==> src/rtl/motion_pkg.sv <==
// motion_pkg: command codes, FSM state encodings and helpers shared by the motion sequencer
package motion_pkg;
  typedef logic [2:0] cmd_t;
  typedef logic [2:0] state_t;
  typedef logic [1:0] speed_t;
  typedef struct packed {
    cmd_t   cmd;
    speed_t speed;
  } req_t;
  localparam cmd_t CMD_STOP  = 3'd0;
  localparam cmd_t CMD_FWD   = 3'd1;
  localparam cmd_t CMD_REV   = 3'd2;
  localparam cmd_t CMD_LEFT  = 3'd3;
  localparam cmd_t CMD_RIGHT = 3'd4;
  localparam state_t S_IDLE  = 3'd0;
  localparam state_t S_RAMP  = 3'd1;
  localparam state_t S_RUN   = 3'd2;
  localparam state_t S_SLOW  = 3'd3;
  localparam state_t S_DWELL = 3'd4;
  localparam state_t S_ESTOP = 3'd5;
  function automatic cmd_t norm_cmd(input cmd_t c);
    return (c > CMD_RIGHT) ? CMD_STOP : c;
  endfunction
  function automatic int max3(input int a, input int b, input int c);
    return (a > b) ? ((a > c) ? a : c) : ((b > c) ? b : c);
  endfunction
endpackage

==> src/rtl/motion_tick.sv <==
// motion_tick: loadable down-counter with clear; o_zero flags expiry for ramp and dwell timing
module motion_tick #(
  parameter int W = 8
) (
  input  logic         i_clk,
  input  logic         i_rst,
  input  logic         i_clr,
  input  logic         i_load,
  input  logic [W-1:0] i_value,
  output logic         o_zero
);
  logic [W-1:0] r_cnt;
  always_ff @(posedge i_clk) begin
    if (i_rst || i_clr) r_cnt <= '0;
    else if (i_load) r_cnt <= i_value;
    else if (r_cnt != '0) r_cnt <= r_cnt - 1'b1;
  end
  assign o_zero = (r_cnt == '0);
endmodule

==> src/rtl/motion_sequencer.sv <==
// motion_sequencer: arbitrates manual/auto drive requests, ramps speed and enforces stop-and-dwell.
// Optional autonomous refresh watchdog enabled by defining MOTION_WATCHDOG_EN.
module motion_sequencer
  import motion_pkg::*;
#(
  parameter int RAMP_TICKS  = 5_000_000,
  parameter int DWELL_TICKS = 10_000_000,
  parameter int WDOG_TICKS  = 50_000_000
) (
  input  logic       CLK100MHZ,
  input  logic       reset,
  input  logic       estop,
  input  logic       man_req,
  input  logic [2:0] man_cmd,
  input  logic [1:0] man_speed,
  output logic       man_ack,
  input  logic       auto_req,
  input  logic [2:0] auto_cmd,
  input  logic [1:0] auto_speed,
  output logic       auto_ack,
  output logic [2:0] movementCommand,
  output logic [1:0] curSpeed,
  output logic [1:0] speedChange,
  output logic       busy,
  output logic       wdog_trip
);
  localparam int TW = $clog2(max3(RAMP_TICKS, DWELL_TICKS, WDOG_TICKS)) + 1;
  localparam logic [TW-1:0] RAMP_LD  = TW'(RAMP_TICKS - 1);
  localparam logic [TW-1:0] DWELL_LD = TW'(DWELL_TICKS - 1);
  state_t r_state, w_state;
  cmd_t r_cmd, w_cmd;
  speed_t r_speed, w_speed, r_tgt, w_tgt, w_step;
  req_t r_pend, w_pend, w_req;
  logic [1:0] r_sc, w_sc;
  logic r_man_ack, r_auto_ack, r_busy, r_man_armed, r_auto_armed;
  logic w_man_v, w_auto_v, w_acc, w_man_ack, w_auto_ack, w_go, w_pend_go;
  logic w_load, w_tick, w_trip;
  logic [TW-1:0] w_load_val;
  assign w_man_v    = man_req & r_man_armed;
  assign w_auto_v   = auto_req & r_auto_armed;
  assign w_acc      = !estop && !w_trip && (r_state == S_IDLE || r_state == S_RUN) && (w_man_v || w_auto_v);
  assign w_man_ack  = w_acc & w_man_v;
  assign w_auto_ack = w_acc & !w_man_v;
  assign w_req      = w_man_v ? {norm_cmd(man_cmd), man_speed} : {norm_cmd(auto_cmd), auto_speed};
  assign w_go       = (w_req.cmd != CMD_STOP) && (w_req.speed != 2'd0);
  assign w_pend_go  = (r_pend.cmd != CMD_STOP) && (r_pend.speed != 2'd0);
  assign w_step     = (r_speed < r_tgt) ? r_speed + 2'd1 : r_speed - 2'd1;
  motion_tick #(.W(TW)) u_tick (
    .i_clk  (CLK100MHZ),
    .i_rst  (reset),
    .i_clr  (estop),
    .i_load (w_load),
    .i_value(w_load_val),
    .o_zero (w_tick)
  );
  always_comb begin
    w_state    = r_state;
    w_cmd      = r_cmd;
    w_speed    = r_speed;
    w_tgt      = r_tgt;
    w_pend     = r_pend;
    w_sc       = 2'b00;
    w_load     = 1'b0;
    w_load_val = RAMP_LD;
    if (estop) begin
      w_state = S_ESTOP;
      w_cmd   = CMD_STOP;
      w_speed = 2'd0;
      w_tgt   = 2'd0;
      w_pend  = '0;
      w_sc    = 2'b11;
    end else if (w_trip) begin
      w_state = S_SLOW;
      w_pend  = '0;
      w_load  = 1'b1;
    end else begin
      case (r_state)
        S_IDLE: if (w_acc && w_go) begin
          w_cmd   = w_req.cmd;
          w_tgt   = w_req.speed;
          w_state = S_RAMP;
          w_load  = 1'b1;
        end
        S_RAMP: if (r_speed == r_tgt) w_state = S_RUN;
        else if (w_tick) begin
          w_speed = w_step;
          w_load  = 1'b1;
          w_state = (w_step == r_tgt) ? S_RUN : S_RAMP;
        end
        S_RUN: if (w_acc) begin
          if (w_go && w_req.cmd == r_cmd) begin
            w_tgt   = w_req.speed;
            w_state = (w_req.speed != r_speed) ? S_RAMP : S_RUN;
            w_load  = (w_req.speed != r_speed);
          end else begin
            w_pend  = w_req;
            w_state = S_SLOW;
            w_load  = 1'b1;
          end
        end
        // reaching zero drops the direction in the same edge that enters DWELL
        S_SLOW: if (r_speed == 2'd0 || (w_tick && r_speed == 2'd1)) begin
          w_speed    = 2'd0;
          w_cmd      = CMD_STOP;
          w_state    = S_DWELL;
          w_load     = 1'b1;
          w_load_val = DWELL_LD;
        end else if (w_tick) begin
          w_speed = r_speed - 2'd1;
          w_load  = 1'b1;
        end
        S_DWELL: if (w_tick) begin
          w_pend  = '0;
          w_state = w_pend_go ? S_RAMP : S_IDLE;
          w_cmd   = w_pend_go ? r_pend.cmd : CMD_STOP;
          w_tgt   = w_pend_go ? r_pend.speed : r_tgt;
          w_load  = w_pend_go;
        end
        S_ESTOP: begin
          w_state    = S_DWELL;
          w_pend     = '0;
          w_load     = 1'b1;
          w_load_val = DWELL_LD;
        end
        default: w_state = S_IDLE;
      endcase
    end
  end
  always_ff @(posedge CLK100MHZ) begin
    if (reset) begin
      r_state      <= S_IDLE;
      r_cmd        <= CMD_STOP;
      r_speed      <= 2'd0;
      r_tgt        <= 2'd0;
      r_pend       <= '0;
      r_sc         <= 2'b00;
      r_man_ack    <= 1'b0;
      r_auto_ack   <= 1'b0;
      r_busy       <= 1'b0;
      r_man_armed  <= 1'b1;
      r_auto_armed <= 1'b1;
    end else begin
      r_state      <= w_state;
      r_cmd        <= w_cmd;
      r_speed      <= w_speed;
      r_tgt        <= w_tgt;
      r_pend       <= w_pend;
      r_sc         <= w_sc;
      r_man_ack    <= w_man_ack;
      r_auto_ack   <= w_auto_ack;
      r_busy       <= (w_state != S_IDLE);
      r_man_armed  <= !man_req || (r_man_armed && !w_man_ack);
      r_auto_armed <= !auto_req || (r_auto_armed && !w_auto_ack);
    end
  end
`ifdef MOTION_WATCHDOG_EN
  localparam logic [TW-1:0] WDOG_LD = TW'(WDOG_TICKS - 1);
  logic r_last_auto, r_trip, w_wdog_run;
  logic [TW-1:0] r_wdog;
  assign w_wdog_run = r_last_auto && (r_state == S_RAMP || r_state == S_RUN);
  assign w_trip     = w_wdog_run && (r_wdog == WDOG_LD);
  always_ff @(posedge CLK100MHZ) begin
    if (reset) begin
      r_last_auto <= 1'b0;
      r_wdog      <= '0;
      r_trip      <= 1'b0;
    end else begin
      r_last_auto <= w_man_ack ? 1'b0 : (w_auto_ack ? 1'b1 : r_last_auto);
      r_wdog      <= (w_auto_ack || !w_wdog_run || w_trip) ? '0 : r_wdog + 1'b1;
      r_trip      <= w_trip && !estop;
    end
  end
  assign wdog_trip = r_trip;
`else
  assign w_trip    = 1'b0;
  assign wdog_trip = 1'b0;
`endif
  assign movementCommand = r_cmd;
  assign curSpeed        = r_speed;
  assign speedChange     = r_sc;
  assign man_ack         = r_man_ack;
  assign auto_ack        = r_auto_ack;
  assign busy            = r_busy;
endmodule

==> config.mk <==
export PLATFORM = asap7
export DESIGN_NAME = motion_sequencer
export DESIGN_NICKNAME = d
export VERILOG_FILES = /design/src/rtl/motion_pkg.sv /design/src/rtl/motion_tick.sv /design/src/rtl/motion_sequencer.sv
export SDC_FILE = /design/constraint.sdc
export NUM_CORES = 1
export LEC_CHECK = 0
export ABC_CLOCK_PERIOD_IN_PS = 480
export BUFFER_PORTS_ARGS = -buffer_cell BUFx2_ASAP7_75t_R
export CAP_MARGIN = 30
export CORE_MARGIN = 0.5
export CORE_UTILIZATION = 65
export CORNER = TC
export CTS_CLUSTER_DIAMETER = 25
export CTS_CLUSTER_SIZE = 14
export DETAILED_ROUTE_END_ITERATION = 8
export MAX_ROUTING_LAYER = M5
export PLACE_DENSITY = 0.87
export SLEW_MARGIN = 20
export SYNTH_ARGS = -nofsm -noshare
export SYNTH_HDL_FRONTEND = slang
export SYNTH_SLANG_ARGS = --single-unit
==> constraint.sdc <==
# times in ps, capacitances in fF
create_clock -name CLK100MHZ -period 480 [get_ports CLK100MHZ]
set_input_delay 96 -clock CLK100MHZ [delete_from_list [all_inputs] [get_ports CLK100MHZ]]
set_output_delay 96 -clock CLK100MHZ [all_outputs]
set_load 5 [all_outputs]
# Yosys cells after proc, flatten, opt, wreduce, memory -nomap -nowiden
# Cells that the tools add are included.
# totals
input_bits	15
word_cells	134
mem_bits_ro	0
mem_count	0
mem_bits_rw	0
register_bits	49
output_inout_bits	11
latchBits	0
# op_classes
div	0
order_cmp	3
eq_ne	20
multipliers	0
n_addsub	3
muxes	51
shift	0
bitwise	4
n_reduce_logical	40
# op_table
operator	n
$mux W27	2
$mux W24	2
$pmux W24 S2	1
$mux W3	13
$mux W2	14
$logic_not A27 Y1	1
$reduce_bool A27 Y1	1
$sub A27 B1 Y27 const B	1
$mux W5	4
$pmux W3 S6	1
$reduce_bool A3 Y1	6
$pmux W5 S3	1
$ne A2 B2 Y1 const B	7
$reduce_and A4 Y1	3
$logic_and A1 B1 Y1	9
$mux W1	9
$pmux W3 S3	1
$reduce_bool A2 Y1	4
$eq A3 B2 Y1 const B	2
$eq A3 B3 Y1 const B	2
$gt A3 B3 Y1 const B	2
$logic_not A1 Y1	6
$logic_or A1 B1 Y1	6
$pmux W1 S6	1
other kinds (17)	22

# Logic depth before layout (Yosys ltp)
# Gate-level depths: netlist (run 1).
# logic_depth
word_depth	11
depth_mapped	10
mapped_depth_nobuf	7

# Hierarchy
# Synthesis (run 1) repeated with hierarchy kept, for this count alone.
# hier_totals
cells_unflattened	392
hier_area_um2	49.674
# modules_own_cells
module	n_inst	cells_each	area_per_inst_um2
motion_sequencer	1	221	25.355
motion_tick	1	171	24.319

# Worst setup path after synthesis (run 1)
# OpenSTA, ideal clock, no wires.
# synth_path
path_type	input to register
start	input man_req
end	register u_tick.r_cnt[11]
n_path_buf	2
t_arrival_ps	352.5
path_stages	9
slack_ps	109.3
path_cell_list	BUFx6f INVx4 OR5x1 AND2x2 AO21x2 OA211x2 NAND3x2 BUFx6f AO22x2
# synth_via
elab_chain_len	10
elab_cells_between_ends	18
classes_between	eq/ne: 2; mux: 7; bitwise: 1; reduce/logical: 8
# synth_rtl
item	line_no	text
start, declared	motion_sequencer.sv:13	input logic man_req,
$and A1 B1 Y1 *	motion_sequencer.sv:39	assign w_man_v = man_req & r_man_armed;
$mux W5	motion_sequencer.sv:44	assign w_req = w_man_v ? {norm_cmd(man_cmd), man_speed} : {norm_cmd(auto_cmd), auto_speed};
$reduce_bool A3 Y1 or $reduce_bool A2 Y1 (tied branches)	motion_sequencer.sv:45	assign w_go = (w_req.cmd != CMD_STOP) && (w_req.speed != 2'd0);
$logic_and A1 B1 Y1	motion_sequencer.sv:45	
$logic_and A1 B1 Y1	motion_sequencer.sv:91	if (w_go && w_req.cmd == r_cmd) begin
$mux W1	motion_sequencer.sv:91	
$mux W1	motion_sequencer.sv:90	S_RUN: if (w_acc) begin
$pmux W1 S6 *	motion_sequencer.sv:77	case (r_state)
$mux W1 *	motion_sequencer.sv:65	if (estop) begin
$mux W27 or $reduce_bool A2 Y1 (tied branches)	-	
end signal, assigned	motion_tick.sv:15	else if (i_load) r_cnt <= i_value;
end signal, assigned	motion_tick.sv:16	else if (r_cnt != '0) r_cnt <= r_cnt - 1'b1;
end, declared	motion_tick.sv:12	logic [W-1:0] r_cnt;
# Every way passes the cells marked *; elsewhere a longest branch is shown, timed or not.
# A chain may end at the register's enable or synchronous reset.

# Final worst setup path (run 1)
# layout_path
start	register r_man_armed
end	register u_tick.r_cnt[26]
# layout_via
elab_chain_len	10
elab_cells_between_ends	18
classes_between	eq/ne: 2; mux: 7; bitwise: 1; reduce/logical: 8
# layout_rtl
item	line_no	text
start, declared	motion_sequencer.sv:35	logic r_man_ack, r_auto_ack, r_busy, r_man_armed, r_auto_armed;
start signal, assigned	motion_sequencer.sv:152	r_man_armed <= !man_req || (r_man_armed && !w_man_ack);
$and A1 B1 Y1 *	motion_sequencer.sv:39	
$mux W5	motion_sequencer.sv:44	
$reduce_bool A3 Y1 or $reduce_bool A2 Y1 (tied branches)	motion_sequencer.sv:45	
$logic_and A1 B1 Y1	motion_sequencer.sv:45	
$logic_and A1 B1 Y1	motion_sequencer.sv:91	
$mux W1	motion_sequencer.sv:91	
$mux W1	motion_sequencer.sv:90	
$pmux W1 S6 *	motion_sequencer.sv:77	
$mux W1 *	motion_sequencer.sv:65	
$mux W27 or $reduce_bool A2 Y1 (tied branches)	-	
# Marked as above.

==> results of run 1 <==
==> power groups by stage <==
stage / Clock [mW] / Combinational, mW / Sequential [mW]
finish: 0.0654 / 0.304 / 0.172
global route: 0.0697 / 0.314 / 0.173
CTS: 0.0654 / 0.301 / 0.172
detailed placement: 0 / 0.301 / 0.178
global placement: 0 / 0.297 / 0.177
floorplan: 0 / 0.283 / 0.174
==> layout make-up <==
cell class | count | area, um2
clock buffer | 7 | 0.685
clock inverter | 1 | 0.117
fill | 372 | 20.7
inverter | 39 | 1.81
multi-input combinational | 269 | 30.3
sequential | 48 | 14.0
tap | 62 | 1.81
tie | 1 | 0.0437
timing repair buffer | 26 | 1.92
==> state kept, by name, summed over array words and instances (netlist names) <==
name and count:
r_auto_armed 1, r_man_armed 1, man_ack 1, r_pend 5
busy 1, auto_ack 1, curSpeed 2, u_tick.r_cnt 27
r_tgt 2, movementCommand 3, speedChange 1, r_state 3
==> layout by cell type (no fill, tap or decap), types with 5 or more instances in the layout <==
master and count:
DFFHQNx1 48, INVx1 36, AND2x2 31, BUFx2 29, AND3x1 28, OA21x2 23
NAND2x1 22, AND4x1 19, OA211x2 18, XNOR2x2 17, AO21x1 16, NOR2x1 13
AOI21x1 8, OR2x2 8, AO32x1 6, AO211x2 5, AO21x2 5, OA31x2 5
==> worst max-delay path, delay by kind of cell, from the launching register on <==
kind / cells / cell delay [ps]
AO/OA/AOI/OAI: 4 / 155
flip-flops: 1 / 92
AND/OR/NAND/NOR: 2 / 96
buffers and inverters: 1 / 35
==> path summary, 6_finish.rpt <==
path,from,cells after the start,to,slack (ps)
hold / removal,reset,3,curSpeed[1],61
setup reg to reg,r_man_armed,7,u_tick.r_cnt[26],86
setup / recovery,r_man_armed,7,u_tick.r_cnt[26],86
hold reg to reg,u_tick.r_cnt[13],2,u_tick.r_cnt[13],75
==> cell families after synthesis <==
| family | after synthesis | synth area share (%) |
|---|---|---|
| AND/OR/NAND/NOR | 143 | 28.4 |
| AO/OA/AOI/OAI | 105 | 27.8 |
| buffers and inverters | 58 | 7.51 |
| flip-flops | 48 | 29.2 |
| XOR/XNOR | 21 | 7.02 |
| other | 1 | 0.0912 |
==> routing by layer <==
layer  share of wire [%]  global-route usage (%)  vias up  wire, um
M6                     0                       -        0         0
M4                    11                    2.29       24        90
M3                    49                    23.4      225       418
M2                    38                    30.0     1865       326
M5                   1.9                    2.28        0        16
M1                     -                       -     1367         -
M7                     0                       -        -         0
==> metrics by stage <==
step / util [%] / cell area (um2) / setup slack (ps) / instances
after CTS: 71.0 / 50.7 / 89.3 / 453
after detailed placement: 69.9 / 49.9 / 62.6 / 445
final: 71.0 / 50.7 / 85.8 / 453
after global routing: 71.0 / 50.7 / 74.9 / 453
after global placement: 69.9 / 49.9 / 68.9 / 445
after floorplan: - / 48.0 / 109 / 376
==> metrics.yaml, run 1 <==
status: "complete, no violations"
drive_above_1_share_pct: 40.9
syn-num-nets: 391
p_total_uw: 541
final.min_clock_period_ps: 394
clk_path_buf_depth: 2
drt_drc_violations_left: 0
initial_utilization_pct: 67.2
synthCells: 376
worstSetupStartpointType: "flop"
synth_most_common_cell: "DFFHQNx1"
p_int_uw: 340
nets: 405
syn-cell-area_um2: 48.0
grt_start_max_net_pins: 23
critPathKind: "flop to flop"
numCtsBuffers: 5
power_density_nw_per_um2: 10700
p_switching_uw: 201
relSlewSlack_pct: 70.9
hold_buffers: 0
critPathMostFrequentCell: "OA211x2"
leakage_nw: 44.5
pwr-share-clk_pct: 12.1
synth_area_leaders: "DFFHQNx1 29%, XNOR2x2 5.7%, AND2x2 5.7%, AND3x1 5.1%, OA21x2 4.9%"
cts-root-buf: "BUFx2"
cts_tree: "built"
fin_crit_sh_pct: 82.1
ios: 26
clock_latency_ps: 58
post_drt_wl_per_cell_um: 1.88
dr.pass1.iters: 4
syn_area_per_cell_um2: 0.128
dp_hpwl_um: 662
maxCapViolations: 0
clock-sinks: 48
drt_iter0_markers: 96
die-area_um2: 91.9
path_clk_slew_ps: 47
synth_seq_area_share_pct: 29.2
via_count: 3481
core_area_um2: 71.4
grtUsageTotal_pct: 15.5
portBuffers: 24
required_ps: 527
cp_max_fo: 14
cts_max_level: 2
hold-worst-slack_ps: 61.2
synth_cell_types: 41
wl_um: 850
p_seq_share_pct: 31.8
setup_viol_count_final: 0
worst_pin_slew_ps: 93.0
gr-total-overflow: 0
cp_slowest_stage_delay_ps: 92
num_rows: 31
yosysTopAreaCell: "DFFHQNx1"
grt_pass1_vias: 3074
timing.setup.tns_ps: 0
fin_skew_ps: 6.19
vias_per_cell: 7.68
hold_class: "input pin to flop"
yosysWarnings: 1
crit_arrival_ps: 441
area_growth_pct: 5.72
ys_seq_elements: 48
hold_violations: 0
max_freq_mhz: 2540
cp_slowest_cell: "DFFHQNx1"
antennaDiodeCount: 0
synth_common_cells: "48 x DFFHQNx1, 36 x INVx1, 31 x AND2x2, 28 x AND3x1, 23 x OA21x2"
place_congestion: 0.629
swShare_pct: 37.1
die_h_um: 9.59
rsz0062_at_grt: "no"
grt_pass1_wl_um: 1390
end_kind: "flop"
die_x_um: 9.59
ys.flop_type: "DFFHQNx1"
synth_top_cell_area_share_pct: 29.2
post_cts_resized: 0
critical_path.cell_chain: "INVx4, AO211x2, AND4x1, AO21x2, OA211x2, AND3x2, OA211x2"
final-max-slew-violation-count: 0
ant_nets: 0
postCtsSetupBuffers: 0
combPwrFrac_pct: 56.2
postSynth.asyncResetShare_pct: 0
peakVddDrop_mv: 3.19
Power figures use the tool's default switching activity.
==> run 2, diff against run 1 <==
--- a/config.mk
+++ b/config.mk
@@ -5,17 +5,17 @@
 export SDC_FILE = /design/constraint.sdc
 export NUM_CORES = 1
 export LEC_CHECK = 0
-export ABC_CLOCK_PERIOD_IN_PS = 480
+export ABC_CLOCK_PERIOD_IN_PS = 370
 export BUFFER_PORTS_ARGS = -buffer_cell BUFx2_ASAP7_75t_R
 export CAP_MARGIN = 30
 export CORE_MARGIN = 0.5
-export CORE_UTILIZATION = 65
+export CORE_UTILIZATION = 61
 export CORNER = TC
 export CTS_CLUSTER_DIAMETER = 25
 export CTS_CLUSTER_SIZE = 14
 export DETAILED_ROUTE_END_ITERATION = 8
 export MAX_ROUTING_LAYER = M5
-export PLACE_DENSITY = 0.87
+export PLACE_DENSITY = 0.82
 export SLEW_MARGIN = 20
 export SYNTH_ARGS = -nofsm -noshare
 export SYNTH_HDL_FRONTEND = slang
==> constraint.sdc (replaced) <==
# times in ps, capacitances in fF
create_clock -name CLK100MHZ -period 370 [get_ports CLK100MHZ]
set_input_delay 74 -clock CLK100MHZ [delete_from_list [all_inputs] [get_ports CLK100MHZ]]
set_output_delay 74 -clock CLK100MHZ [all_outputs]
set_load 5 [all_outputs]
==> metrics.yaml, run 2 (synthesized netlist as in run 1, its figures left out) <==
status: "complete, no violations"
wl_m4_um: 70  # -22%
relSlewSlack_pct: 78.5  # +7.6 points
die_h_um: 9.87  # +2.9%
core_area_um2: 76.0  # +6.5%
hold_violations: 0  # unchanged
leakage_nw: 47.9  # +7.5%
mostFrequentLayoutCell: "DFFHQNx1"
p_int_uw: 472  # +39%
fin_crit_sh_pct: 94.6  # +13 points
swShare_pct: 35.5  # -1.6 points
ant_nets: 0  # unchanged
grtUsageTotal_pct: 14.2  # -1.3 points
maxCapViolations: 0  # unchanged
cts_tree: "built"
die-area_um2: 97.3  # +5.9%
crit_arrival_ps: 395  # -46 ps
final-max-slew-violation-count: 0  # unchanged
post_cts_resized: 0  # unchanged
gr-total-overflow: 0  # unchanged
rsz0062_at_grt: "no"
wl_m2_um: 368  # +13%
clock-sinks: 48  # unchanged
post-route-cell-area_um2: 52.6  # +3.7%
nets: 423  # +4.4%
cts_max_level: 2  # unchanged
dr.pass1.iters: 4  # unchanged
grt_pass1_vias: 3173  # +3.2%
numCtsBuffers: 5  # unchanged
hold_class: "input pin to flop"
combPwrFrac_pct: 56.7  # +0.5 points
initial_utilization_pct: 63.1  # -4.1 points
setup_viol_count_final: 0  # unchanged
cts-root-buf: "BUFx2"
path_clk_slew_ps: 44  # -3 ps
clock_latency_ps: 57  # about the same
pwr-share-clk_pct: 13.4  # +1.3 points
nFillCells: 377  # +1.3%
cp_max_fo: 13  # -1
end_kind: "flop"
wl_um: 844  # -0.71%
vias_per_cell: 7.28  # -5.3%
top_register: "u_tick.r_cnt"
required_ps: 415  # -112 ps
grt_pass1_wl_um: 1420  # +1.9%
dpl.cell_count: 465  # +4.5%
die_x_um: 9.87  # +2.9%
pre_cts_slack_ps: 1.06  # -61.5 ps
grt_start_max_net_pins: 15  # -35%
power_density_nw_per_um2: 13900  # +30%
peakVddDrop_mv: 4.33  # +36%
hold_buffers: 0  # unchanged
hold-worst-slack_ps: 41.6  # -19.6 ps
worstSetupStartpointType: "flop"
critPathKind: "flop to flop"
fin_skew_ps: 5.60  # -0.589 ps
largest_reg_flops: 27  # unchanged
drive_above_1_share_pct: 43.5  # +2.6 points
final.min_clock_period_ps: 350  # -44.1 ps
portBuffers: 24  # unchanged
postCtsSetupBuffers: 0  # unchanged
post_drt_wl_per_cell_um: 1.78  # -4.9%
reg_top3: "u_tick.r_cnt: 27 flops, r_pend: 5 flops"
antennaDiodeCount: 0  # unchanged
p_total_uw: 732  # +35%
p_seq_share_pct: 29.9  # -1.9 points
dp_hpwl_um: 656  # -0.85%
placed_area_um2: 51.6  # +3.4%
layout_common_cells: "48 x DFFHQNx1, 36 x INVx1, 31 x AND2x2"
area_growth_pct: 9.64
ios: 26  # unchanged
worst_pin_slew_ps: 68.7  # -24.3 ps
dr_wl_m3_um: 391  # -6.5%
drt_iter0_markers: 76  # -21%
drt_drc_violations_left: 0  # unchanged
fin_util_pct: 69.1  # -1.9 points
max_freq_mhz: 2860  # +13%
via_count: 3442  # -1.1%
clk_path_buf_depth: 2  # unchanged
num_rows: 32  # +3.2%
timing.setup.tns_ps: 0  # unchanged
stdcell_count: 473  # +4.4%
p_switching_uw: 260  # +30%
worst_slack_ps: 19.9  # -65.9 ps
place_congestion: 0.624  # -0.79%
==> run 2: changes by cell type in the layout (fill, tap and decap cells not counted) <==
| cell | before | now |
|---|---|---|
| BUFx24 | 0 | 1 |
| BUFx6f | 0 | 1 |
| INVx6 | 1 | 0 |
| BUFx2 | 29 | 30 |
| BUFx3 | 2 | 19 |
| BUFx10 | 1 | 0 |
==> run 2: cell type report <==
type                    instances  area, um2  share of cell area (%)
multi-input cells             269       30.3                    57.7
flip-flops and latches         48       14.0                    26.6
repair buffers                 44       3.56                    6.77
well taps                      64       1.87                    3.55
inverters                      39       1.81                    3.44
clock buffers                   8      0.991                    1.89
tie cells                       1     0.0437                  0.0832
==> run 2: power groups by stage <==
stage	clock network (mW)	registers [mW]	logic [mW]
after floorplan	0	0.226	0.367
after global placement	0	0.226	0.409
after detailed placement	0	0.227	0.411
after CTS	0.0992	0.219	0.414
after global routing	0.103	0.221	0.432
final	0.0981	0.219	0.415
==> run 2: routing by layer <==
layer	vias up	share of wire, %	GRT usage (%)
M6	0	0	-
M2	1830	44	29.3
M7	-	0	-
M1	1403	-	-
M5	0	1.5	1.85
M4	22	8.3	2.03
M3	187	46	20.3
==> run 2: worst max-delay path, stage by stage, from the launching register on <==
cell and delay, ps:
DFFHQNx1 71, BUFx3 33, OR5x1 54, AND2x2 35
AOI221x1 22, AO31x2 34, AND3x2 51, OA211x2 35
==> run 2: final timing paths <==
path                from               end  slack (ps)  cells past startpoint
min reg2reg   r_state[0]           man_ack          78                      1
max          r_man_armed  u_tick.r_cnt[26]          20                      7
min             auto_req      r_auto_armed          42                      3
max reg2reg  r_man_armed  u_tick.r_cnt[26]          20                      7
